File: src/rtl/pencoder_pkg.sv
// Shared types and width helpers for the sequential leading-one walker.
package pencoder_pkg;

  typedef enum logic {
    IDLE = 1'b0,
    SCAN = 1'b1
  } state_t;

  function automatic int idx_width(input int width);
    return $clog2(width);
  endfunction

endpackage

File: src/rtl/pencoder_lead.sv
// Combinational MSB-first priority encoder: bit WIDTH-1 maps to index 0.
module pencoder_lead #(
  parameter int WIDTH = 8,
  parameter int IDX_W = 3
) (
  input  logic [WIDTH-1:0] mask,
  output logic [IDX_W-1:0] idx,
  output logic             is_zero
);

  // Scan upward so the highest set bit is the last one to write idx.
  always_comb begin
    idx     = '0;
    is_zero = ~|mask;
    for (int i = 0; i < WIDTH; i++) begin
      if (mask[i]) idx = IDX_W'(WIDTH - 1 - i);
    end
  end

endmodule

File: src/rtl/pencoder_seq.sv
// Sequential leading-one walker: one set-bit index per beat, MSB first.
// Optional PENCODER_SEQ_POPCNT_EN adds out_popcnt, the set-bit count of the accepted mask.
module pencoder_seq
  import pencoder_pkg::*;
#(
  parameter  int WIDTH = 8,
  localparam int IDX_W = idx_width(WIDTH)
) (
  input  logic             clk,
  input  logic             reset,
  input  logic             in_valid,
  output logic             in_ready,
  input  logic [WIDTH-1:0] in_bitmask,
  output logic             out_valid,
  input  logic             out_ready,
  output logic [IDX_W-1:0] out_idx,
  output logic             out_last,
  output logic             out_is_zero,
  output logic             busy
`ifdef PENCODER_SEQ_POPCNT_EN
  ,
  output logic [IDX_W:0]   out_popcnt
`endif
);

  // Handshakes: a transfer happens on any rising edge where valid && ready;
  // valid never waits on ready, and in_ready may depend on out_ready.
  state_t           state, state_d;
  logic [WIDTH-1:0] mask_q;
  logic             zero_q;
  logic [WIDTH-1:0] clr;
  logic             lead_zero;
  logic             accept, beat;

  pencoder_lead #(.WIDTH(WIDTH), .IDX_W(IDX_W)) u_lead (
    .mask    (mask_q),
    .idx     (out_idx),
    .is_zero (lead_zero)
  );

  always_comb begin
    clr = '0;
    for (int i = 0; i < WIDTH; i++) begin
      clr[i] = (out_idx == IDX_W'(WIDTH - 1 - i));
    end
  end

  // Final beat: nothing left once the current leading one is removed.
  assign out_valid   = (state == SCAN);
  assign busy        = (state == SCAN);
  assign out_last    = out_valid && (lead_zero || ((mask_q & ~clr) == '0));
  assign out_is_zero = out_valid && zero_q;
  assign beat        = out_valid && out_ready;
  assign in_ready    = (state == IDLE) || (beat && out_last);
  assign accept      = in_valid && in_ready;

  always_comb begin
    state_d = state;
    case (state)
      IDLE: if (accept) state_d = SCAN;
      SCAN: if (beat && out_last) state_d = accept ? SCAN : IDLE;
      default: state_d = IDLE;
    endcase
  end

  always_ff @(posedge clk) begin
    if (reset) begin
      state  <= IDLE;
      mask_q <= '0;
      zero_q <= 1'b0;
    end else begin
      state <= state_d;
      if (accept) begin
        mask_q <= in_bitmask;
        zero_q <= (in_bitmask == '0);
      end else if (beat) begin
        mask_q <= mask_q & ~clr;
      end
    end
  end

`ifdef PENCODER_SEQ_POPCNT_EN
  always_ff @(posedge clk) begin
    if (reset) begin
      out_popcnt <= '0;
    end else if (accept) begin
      out_popcnt <= (IDX_W + 1)'($countones(in_bitmask));
    end
  end
`endif

endmodule

File: config.mk
export PLATFORM = ihp-sg13g2
export DESIGN_NAME = pencoder_seq
export DESIGN_NICKNAME = d
export VERILOG_FILES = /design/src/rtl/pencoder_pkg.sv /design/src/rtl/pencoder_lead.sv /design/src/rtl/pencoder_seq.sv
export SDC_FILE = /design/constraint.sdc
export NUM_CORES = 1
export LEC_CHECK = 0
export BUFFER_PORTS_ARGS = -buffer_cell sg13g2_buf_2
export CAP_MARGIN = 20
export CORE_AREA = 25 25 88 91
export DETAILED_ROUTE_END_ITERATION = 10
export DIE_AREA = 0 0 113 116
export PLACE_DENSITY_LB_ADDON = 0.05
export SETUP_SLACK_MARGIN = 0.02
export SLEW_MARGIN = 25
export SYNTH_ARGS = -nofsm -noshare
export SYNTH_HDL_FRONTEND = slang
export SYNTH_HIERARCHICAL = 1
export SYNTH_SLANG_ARGS = --single-unit
export TNS_END_PERCENT = 100
File: constraint.sdc
create_clock -name clk -period 1.9 [get_ports clk]
set_input_delay 0.19 -clock clk [delete_from_list [all_inputs] [get_ports clk]]
set_output_delay 0.19 -clock clk [all_outputs]
set_load 0.005 [all_outputs]
==> results of run 1 <==
path summary, 6_finish.rpt:
| check | from | endpoint | slack, ps | cells after the start |
|---|---|---|---|---|
| worst max-delay path | mask_q[0]$_SDFFE_PP0P_ | mask_q[2]$_SDFFE_PP0P_ | 160 | 11 |
| worst min-delay path | in_valid | busy$_SDFF_PP0_ | 240 | 3 |
| worst max register to register | mask_q[0]$_SDFFE_PP0P_ | mask_q[2]$_SDFFE_PP0P_ | 160 | 11 |
| worst min register to register | mask_q[6]$_SDFFE_PP0P_ | mask_q[6]$_SDFFE_PP0P_ | 360 | 2 |
state kept, by name, indices dropped and copies added, names as in the netlist:
name	flops
mask_q	8
busy	1
zero_q	1
area by class of cell:
cell class                      count  area share
Multi-Input combinational cell    115       0.553
Clock buffer                        3      0.0128
Inverter                           17      0.0436
Tie cell                           10      0.0342
Sequential cell                    10       0.237
Timing Repair Buffer               30       0.120
routing by layer:
| metal | share of wire | GRT usage | wire [µm] | up-vias |
|---|---|---|---|---|
| Metal2 | 0.53 | 0.124 | 2360 | 538 |
| Metal1 | - | - | - | 600 |
| Metal5 | 0.0016 | 0 | 7 | - |
| Metal3 | 0.42 | 0.0669 | 1850 | 37 |
| Metal4 | 0.049 | 0 | 215 | 4 |
cells in the final DEF (no fill, tap or decap), types with 6 or more instances in the layout:
master | Yosys | layout
a21o_1 | 8 | 8
o21ai_1 | 25 | 25
tiehi | 1 | 10
nor2_1 | 9 | 9
dfrbpq_2 | 0 | 7
buf_1 | 1 | 9
inv_1 | 17 | 17
nand3b_1 | 6 | 6
buf_2 | 2 | 24
nand2_1 | 8 | 7
nor2b_1 | 11 | 10
a21oi_1 | 8 | 7
logic make-up (layout without fill, tap and decap cells):
logic type             count (synthesis)  in the layout  share of synthesized area
AOI/OAI and AO/OA                     53             53                      0.309
buffers and inverters                 21             50                     0.0786
DFF                                   10             10                      0.272
other                                  1             10                    0.00403
and+or+nand+nor                       62             62                      0.336
power breakdown:
part	total, mW	internal [mW]	switching [mW]
logic	0.383	0.152	0.232
clock network	0.0785	0.0315	0.0468
registers	0.359	0.328	0.0310
total	0.821	0.511	0.309
worst min-delay path, delay by kind of cell:
| family | cells | cell delay (ps) |
|---|---|---|
| simple gates | 1 | 60 |
| buf+inv | 1 | 70 |
| compound gates | 1 | 60 |
cell usage after synthesis:
cell type   n  area (µm²)
a21oi_2     2        29.0
or3_1       1        12.7
dfrbpq_1   10         490
a21o_1      8         102
o21ai_1    25         227
a22oi_1     5        54.2
buf_1       1        7.26
buf_2       2        18.1
and2_1      3        27.2
inv_1      17        92.5
nor4_2      1        21.8
nor2b_2     1        12.7
nand2_1     8        58.1
nor2_2      1        10.9
nand2b_1    2        18.1
nor2b_1    11        99.8
buf_8       1        23.6
nor3_1      2        18.1
nand3b_1    6        76.2
and3_1      4        50.8
nand4_1     4        43.5
nor4_1      4        43.5
nor2_1      9        65.3
a221oi_1    5        72.6
a21oi_1     8        72.6
or2_1       2        18.1
tiehi       1        7.26
nand3_1     3        27.2
timing repair:
item | in CTS | in global routing
gates resized for setup | 2 | 10
setup buffers | 1 | 2
endpoints found under the setup margin | 2 | 6
pin swaps | 1 | 2
metrics by stage:
stage               worst slack, ps  instances  power [mW]  hold WS, ps  instance area [µm²]
global placement                213        179       0.706          364                 2050
finish                          158        185       0.821          242                 2120
floorplan                       443        156       0.608          308                 1870
global route                   32.1        185       0.874          236                 2120
CTS                            44.3        183       0.799          235                 2090
detailed placement              152        179       0.709          367                 2050
==> results.sh, run 1 <==
export IMPL_clk_latency_ps=160
export IMPL_wl_per_cell_um=24.0
export IMPL_hold_path_class="in -> reg"
export IMPL_syn_to_final_growth_pct=18.0
export IMPL_ys_seq_elements=10
export IMPL_max_clock_freq_ghz=0.574
export IMPL_power_density_nw_per_um2=386
export IMPL_hold_buffers=0
export IMPL_finalHoldViolations=0
export IMPL_post_route_period_util=0.917
export IMPL_initial_utilization=0.449
export IMPL_arrival_ps=1770
export IMPL_die_h_um=116
export IMPL_via_per_inst=6.37
export IMPL_worstSetupStartpointType="register"
export IMPL_final_antenna_net_count=0
export IMPL_tns_ps=0
export IMPL_clock_root_buffer="buf_2"
export IMPL_worstMarginPinSlew_ps=274
export IMPL_antenna_found_initial=0
export IMPL_ys_warnings_count=4
export IMPL_peakVddDrop_mv=4.09
export IMPL_worstPathCellList="nor2b_1 > o21ai_1 > nand2_2 > buf_1 > nor2b_1 > o21ai_1 > a22oi_1 > buf_2 > buf_1 > a21o_1 > a221oi_1"
export IMPL_finalClockSkew_ps=4.35
export IMPL_grt_pass1_vias=1120
export IMPL_drv_slew=0
export IMPL_wl_um=4430
export IMPL_synthesis_area_um2=1800
export IMPL_detailed_place_hpwl_um=3490
export IMPL_regArea_um2=503
export IMPL_power_leakage_nw=120
export IMPL_critical_path_top_delay_family="compound AO/OA/AOI/OAI gates"
export IMPL_critPathMaxFanout=6
export IMPL_cts_tree="built"
export IMPL_cts_made_buffers=3
export IMPL_drv_fanout=0
export IMPL_slowest_stage="dfrbpq_2"
export IMPL_dieArea_um2=13100
export IMPL_rsz0062_at_grt="false"
export IMPL_worst_slew_margin_rel=0.891
export IMPL_grt_total_usage=0.0463
export IMPL_status="completed"
export IMPL_fin_crit_ps=1740
export IMPL_grt_pass1_wl_um=6930
export IMPL_cts_sinks=10
export IMPL_num_rows=17
export IMPL_multi_input_area_um2=1170
export IMPL_dieWidth_um=113
export IMPL_fillers=272
export IMPL_vias=1179
export IMPL_drive_above_1_share=0.211
export IMPL_setup_viol=0
export IMPL_path_class="reg -> reg"
export IMPL_antenna_cells=0
export IMPL_drtIter0Drc=129
export IMPL_core_um2=4010
export IMPL_overflow=0
export IMPL_critPathRequiredTime_ps=1920
export IMPL_tap_cells=0
export IMPL_ys_types=28
export IMPL_firstDrtPassIters=4
export IMPL_clkTransAtPathRegs_ps=60
export IMPL_netlist_instances=147
export IMPL_syn_mean_instance_area_um2=12.2
export IMPL_grt_max_degree=9
export IMPL_port_buffers=19
export IMPL_drc=0
export IMPL_routabilityCongestion=0.487
export IMPL_ios=20
export IMPL_nets=199
export IMPL_drv_cap=0
export IMPL_end_kind="register"
export IMPL_crit_buf_inv=3
export IMPL_clockBufferDepth=2
export IMPL_htree_num_levels=1
export IMPL_post_route_util=0.530
export IMPL_seq_area_frac_synth=0.272
export IMPL_cp_slowest_stage_delay_ps=230
Note: power is estimated with default switching activity, not from simulation.
==> run 2: changes to the inputs <==
--- a/config.mk
+++ b/config.mk
@@ -10,7 +10,7 @@
 export CORE_AREA = 25 25 88 91
 export DETAILED_ROUTE_END_ITERATION = 10
 export DIE_AREA = 0 0 113 116
-export PLACE_DENSITY_LB_ADDON = 0.05
+export PLACE_DENSITY = 0.66
 export SETUP_SLACK_MARGIN = 0.02
 export SLEW_MARGIN = 25
 export SYNTH_ARGS = -nofsm -noshare
==> results.sh, run 2 (synthesis results as in run 1) <==
export IMPL_grt_pass1_wl_um=7190
export IMPL_cts_sinks=10
export IMPL_critPathMaxFanout=6
export IMPL_post_route_period_util=0.916
export IMPL_peakVddDrop_mv=4.58
export IMPL_layout_common_cells="o21ai_1 (25), buf_2 (23), inv_1 (17), buf_1 (15), tiehi (10)"
export IMPL_regMostFlops="mask_q"
export IMPL_port_buffers=19
export IMPL_clk_latency_ps=160
export IMPL_final_antenna_net_count=0
export IMPL_cpMostUsedCell="buf_1"
export IMPL_tap_cells=0
export IMPL_arrival_ps=1760
export IMPL_die_h_um=116
export IMPL_nets=204
export IMPL_wl_metal2_um=2250
export IMPL_finalClockSkew_ps=0.133
export IMPL_end_kind="register"
export IMPL_largest_reg_flops=8
export IMPL_vias=1238
export IMPL_htree_num_levels=1
export IMPL_cp_slowest_stage_delay_ps=210
export IMPL_cts_made_buffers=3
export IMPL_dp_slack_ps=66.2
export IMPL_worstMarginPinSlew_ps=303
export IMPL_layout_cells_most_common="o21ai_1"
export IMPL_cts_tree="built"
export IMPL_worst_slew_margin_rel=0.879
export IMPL_drc=0
export IMPL_worstSetupStartpointType="register"
export IMPL_placed_cell_area_um2=2050
export IMPL_ff2ff_setup_slack_ps=160
export IMPL_fin_cells=190
export IMPL_fin_crit_ps=1740
export IMPL_drv_slew=0
export IMPL_ios=20
export IMPL_finalInstanceArea_um2=2160
export IMPL_overflow=0
export IMPL_hold_buffers=0
export IMPL_antenna_found_initial=0
export IMPL_placed_cells=180
export IMPL_antenna_cells=0
export IMPL_dieArea_um2=13100
export IMPL_drtIter0Drc=179
export IMPL_max_clock_freq_ghz=0.575
export IMPL_finalHoldViolations=0
export IMPL_drv_fanout=0
export IMPL_wl_metal4_um=337
export IMPL_clockBufferDepth=2
export IMPL_clock_root_buffer="buf_2"
export IMPL_layout_setup_ws_ps=160
export IMPL_initial_utilization=0.449
export IMPL_critPathRequiredTime_ps=1920
export IMPL_worstPathCellList="buf_1 > o21ai_1 > nand2_2 > buf_2 > nor2b_1 > o21ai_1 > a22oi_1 > buf_1 > buf_1 > a21o_2 > a221oi_1"
export IMPL_wl_per_cell_um=23.3
export IMPL_drv_cap=0
export IMPL_rsz0062_at_grt="true"
export IMPL_slowest_stage="dfrbpq_1"
export IMPL_grt_pass1_vias=1155
export IMPL_hold_path_class="in -> reg"
export IMPL_path_class="reg -> reg"
export IMPL_num_rows=17
export IMPL_dieWidth_um=113
export IMPL_via_per_inst=6.52
export IMPL_tns_ps=0
export IMPL_power_leakage_nw=123
export IMPL_syn_to_final_growth_pct=20.0
export IMPL_routabilityCongestion=0.492
export IMPL_clkTransAtPathRegs_ps=60
export IMPL_grt_max_degree=9
export IMPL_power_density_nw_per_um2=387
export IMPL_grt_total_usage=0.0480
export IMPL_detailed_place_hpwl_um=3620
export IMPL_wl_um=4430
export IMPL_dr_max_layer_used="Metal4"
export IMPL_drive_above_1_share=0.195
export IMPL_route_metal3_wl_um=1840
export IMPL_setup_viol=0
export IMPL_status="completed"
export IMPL_core_um2=4010
export IMPL_firstDrtPassIters=4
## run 2: cell types whose count changed in the layout (fill, tap and decap cells not counted)
cell and delta:
buf_1 +6, dfrbpq_1 +3, dfrbpq_2 -3, a21o_1 -1, a21o_2 +1, buf_2 -1
nor2b_1 -1, nor2b_2 +1
## run 2: cell type report
class / count / area, µm²
Timing Repair Buffer: 35 / 290
Tie cell: 10 / 72.6
Fill cell: 248 / 1850
Sequential cell: 10 / 497
Clock buffer: 3 / 27.2
Multi-Input combinational cell: 115 / 1180
Inverter: 17 / 92.5
## run 2: through the flow
stage	hold WS [ps]	utilization	power, mW
after floorplan	308	-	0.608
after global placement	341	0.512	0.709
after detailed placement	336	0.512	0.714
after CTS	231	0.523	0.800
after global routing	237	0.538	0.894
final	234	0.538	0.836
## run 2: per-layer routing
layer	vias up	track usage
Metal3	58	0.0672
Metal1	612	-
Metal4	0	0
Metal5	-	0
Metal2	568	0.131
## run 2: path summary, 6_finish.rpt
kind,from,to,depth (start not counted)
worst max register to register,mask_q[2]$_SDFFE_PP0P_,mask_q[6]$_SDFFE_PP0P_,11
worst min register to register,mask_q[2]$_SDFFE_PP0P_,mask_q[2]$_SDFFE_PP0P_,2
worst min-delay path,in_bitmask[0],mask_q[0]$_SDFFE_PP0P_,3
worst max-delay path,mask_q[2]$_SDFFE_PP0P_,mask_q[6]$_SDFFE_PP0P_,11
## run 2: repair_timing
action,CTS,global route
resized for setup,0,10
setup endpoints to repair,2,11
pin swaps,1,3
setup buffers,2,5
## run 2: critical path, delay by kind of cell (launching register included)
family                 cells  cell delay (ps)
AOI/OAI and AO/OA          5              730
buffers and inverters      4              450
DFF                        1              210
and+or+nand+nor            2              190
## run 2: power breakdown
part | internal [mW] | switching, mW | total [mW]
clock network | 0.0316 | 0.0488 | 0.0805
registers | 0.325 | 0.0290 | 0.354
logic | 0.161 | 0.241 | 0.401
==> run 3: changes to the inputs <==
--- a/config.mk
+++ b/config.mk
@@ -7,10 +7,10 @@
 export LEC_CHECK = 0
 export BUFFER_PORTS_ARGS = -buffer_cell sg13g2_buf_2
 export CAP_MARGIN = 20
-export CORE_AREA = 25 25 88 91
+export CORE_MARGIN = 25
+export CORE_UTILIZATION = 45
 export DETAILED_ROUTE_END_ITERATION = 10
-export DIE_AREA = 0 0 113 116
-export PLACE_DENSITY = 0.66
+export PLACE_DENSITY = 0.65
 export SETUP_SLACK_MARGIN = 0.02
 export SLEW_MARGIN = 25
 export SYNTH_ARGS = -nofsm -noshare
==> results.sh, run 3 (synthesis results as in run 1) <==
export IMPL_largest_reg_flops=8
export IMPL_metal3_usage=0.0730
export IMPL_end_kind="output port"
export IMPL_hold_slack_ps=240
export IMPL_drv_fanout=0
export IMPL_critical_path_top_delay_family="simple AND/OR/NAND/NOR gates"
export IMPL_critPathMaxFanout=6
export IMPL_ios=20
export IMPL_arrival_ps=1560
export IMPL_grt_pass1_vias=1177
export IMPL_finalClockSkew_ps=2.46
export IMPL_post_route_period_util=0.923
export IMPL_overflow=0
export IMPL_finalInstanceArea_um2=2130
export IMPL_final_antenna_net_count=0
export IMPL_clk_latency_ps=170
export IMPL_wl_per_cell_um=23.9
export IMPL_grt_max_degree=9
export IMPL_vias=1195
export IMPL_grt_use_metal2=0.140
export IMPL_grtUsagemetal4=0.00113
export IMPL_grt_total_usage=0.0514
export IMPL_worst_slew_margin_rel=0.895
export IMPL_clkTransAtPathRegs_ps=70
export IMPL_num_rows=16
export IMPL_max_clock_freq_ghz=0.570
export IMPL_cts_sinks=10
export IMPL_drtIter0Drc=152
export IMPL_clock_root_buffer="buf_2"
export IMPL_rsz0062_at_grt="false"
export IMPL_finalPower_uw=829
export IMPL_layout_common_cells="o21ai_1 (25), buf_2 (24), inv_1 (17), buf_1 (11), tiehi (10)"
export IMPL_port_buffers=19
export IMPL_ff2ff_setup_slack_ps=180
export IMPL_fin_crit_ps=1750
export IMPL_drive_above_1_share=0.193
export IMPL_placed_cell_area_um2=2050
export IMPL_grt_busiest_layer="Metal2"
export IMPL_power_leakage_nw=108
export IMPL_tns_ps=0
export IMPL_drv_slew=0
export IMPL_cts_made_buffers=3
export IMPL_core_um2=3770
export IMPL_dieWidth_um=113
export IMPL_wl_um=4470
export IMPL_layout_setup_ws_ps=146
export IMPL_firstDrtPassIters=4
export IMPL_worstPathCellList="nor3_1 > o21ai_1 > nand2_1 > buf_1 > nand3_1 > nand2b_1 > a21oi_2 > a21o_1 > and2_1 > buf_2"
export IMPL_syn_to_final_growth_pct=18.5
export IMPL_slowest_stage="dfrbpq_1"
export IMPL_critPathRequiredTime_ps=1710
export IMPL_hold_path_class="in -> reg"
export IMPL_routabilityCongestion=0.488
export IMPL_drc=0
export IMPL_peakVddDrop_mv=3.51
export IMPL_worstMarginPinSlew_ps=264
export IMPL_initial_utilization=0.477
export IMPL_die_h_um=113
export IMPL_antenna_cells=0
export IMPL_via_per_inst=6.39
export IMPL_worstSetupStartpointType="register"
export IMPL_reg2reg_from="mask_q[0]$_SDFFE_PP0P_"
export IMPL_layout_cells_most_common="o21ai_1"
export IMPL_cts_tree="built"
export IMPL_drv_cap=0
export IMPL_hp_start="in_bitmask[0]"
export IMPL_regMostFlops="mask_q"
export IMPL_status="completed"
export IMPL_post_route_util=0.565
export IMPL_crit_buf_inv=2
export IMPL_detailed_place_hpwl_um=3590
export IMPL_nets=201
export IMPL_dieArea_um2=12800
export IMPL_fin_cells=187
export IMPL_grt_pass1_wl_um=7340
export IMPL_dp_slack_ps=150
export IMPL_clockBufferDepth=2
export IMPL_antenna_found_initial=0
export IMPL_finalHoldViolations=0
export IMPL_power_density_nw_per_um2=389
export IMPL_htree_num_levels=1
export IMPL_setup_viol=0
export IMPL_path_class="reg -> out"
export IMPL_cp_slowest_stage_delay_ps=250
export IMPL_tap_cells=0
export IMPL_placed_cells=180
export IMPL_hold_buffers=0
export IMPL_critical_path_startpoint="mask_q[3]$_SDFFE_PP0P_"
==> run 3: changes by cell type in the layout (fill, tap and decap cells not counted) <==
| cell | before | now |
|---|---|---|
| a21o_2 | 1 | 0 |
| nand2_2 | 1 | 0 |
| a21o_1 | 7 | 8 |
| nand2_1 | 7 | 8 |
| buf_2 | 23 | 24 |
| buf_1 | 15 | 11 |
==> run 3: final cells by class <==
cell class | count | area [µm²]
clock buffer | 3 | 27.2
fill | 231 | 1640
inverter | 17 | 92.5
multi-input combinational | 115 | 1170
sequential | 10 | 497
tie | 10 | 72.6
timing repair buffer | 32 | 270
==> run 3: timing repair <==
| item | 4_1_cts | 5_1_grt |
|---|---|---|
| pin swaps | 1 | 1 |
| resized for setup | 0 | 9 |
| endpoints found under the setup margin | 2 | 6 |
| setup buffers | 2 | 2 |
==> run 3: final timing paths <==
| kind | to | cells past startpoint |
|---|---|---|
| max | out_last | 10 |
| min | mask_q[0]$_SDFFE_PP0P_ | 3 |
| max reg2reg | mask_q[4]$_SDFFE_PP0P_ | 11 |
| min reg2reg | mask_q[6]$_SDFFE_PP0P_ | 2 |
==> run 3: worst reg2reg max path, delay by kind of cell (launching register included) <==
kind	cells	stage delay, ps
compound gates	5	670
buf+inv	3	380
flops	1	250
simple gates	3	280
==> run 3: layer usage <==
layer / share of wire / wire length [µm] / vias up
Metal3: 0.41 / 1830 / 51
Metal1: - / - / 603
Metal4: 0.058 / 257 / 0
Metal5: 0 / 0 / -
Metal2: 0.53 / 2370 / 541
==> run 3: where the power goes <==
group          switching [mW]  internal [mW]  total (mW)
registers              0.0324          0.325       0.357
logic                   0.234          0.156       0.390
clock network          0.0498         0.0316      0.0815
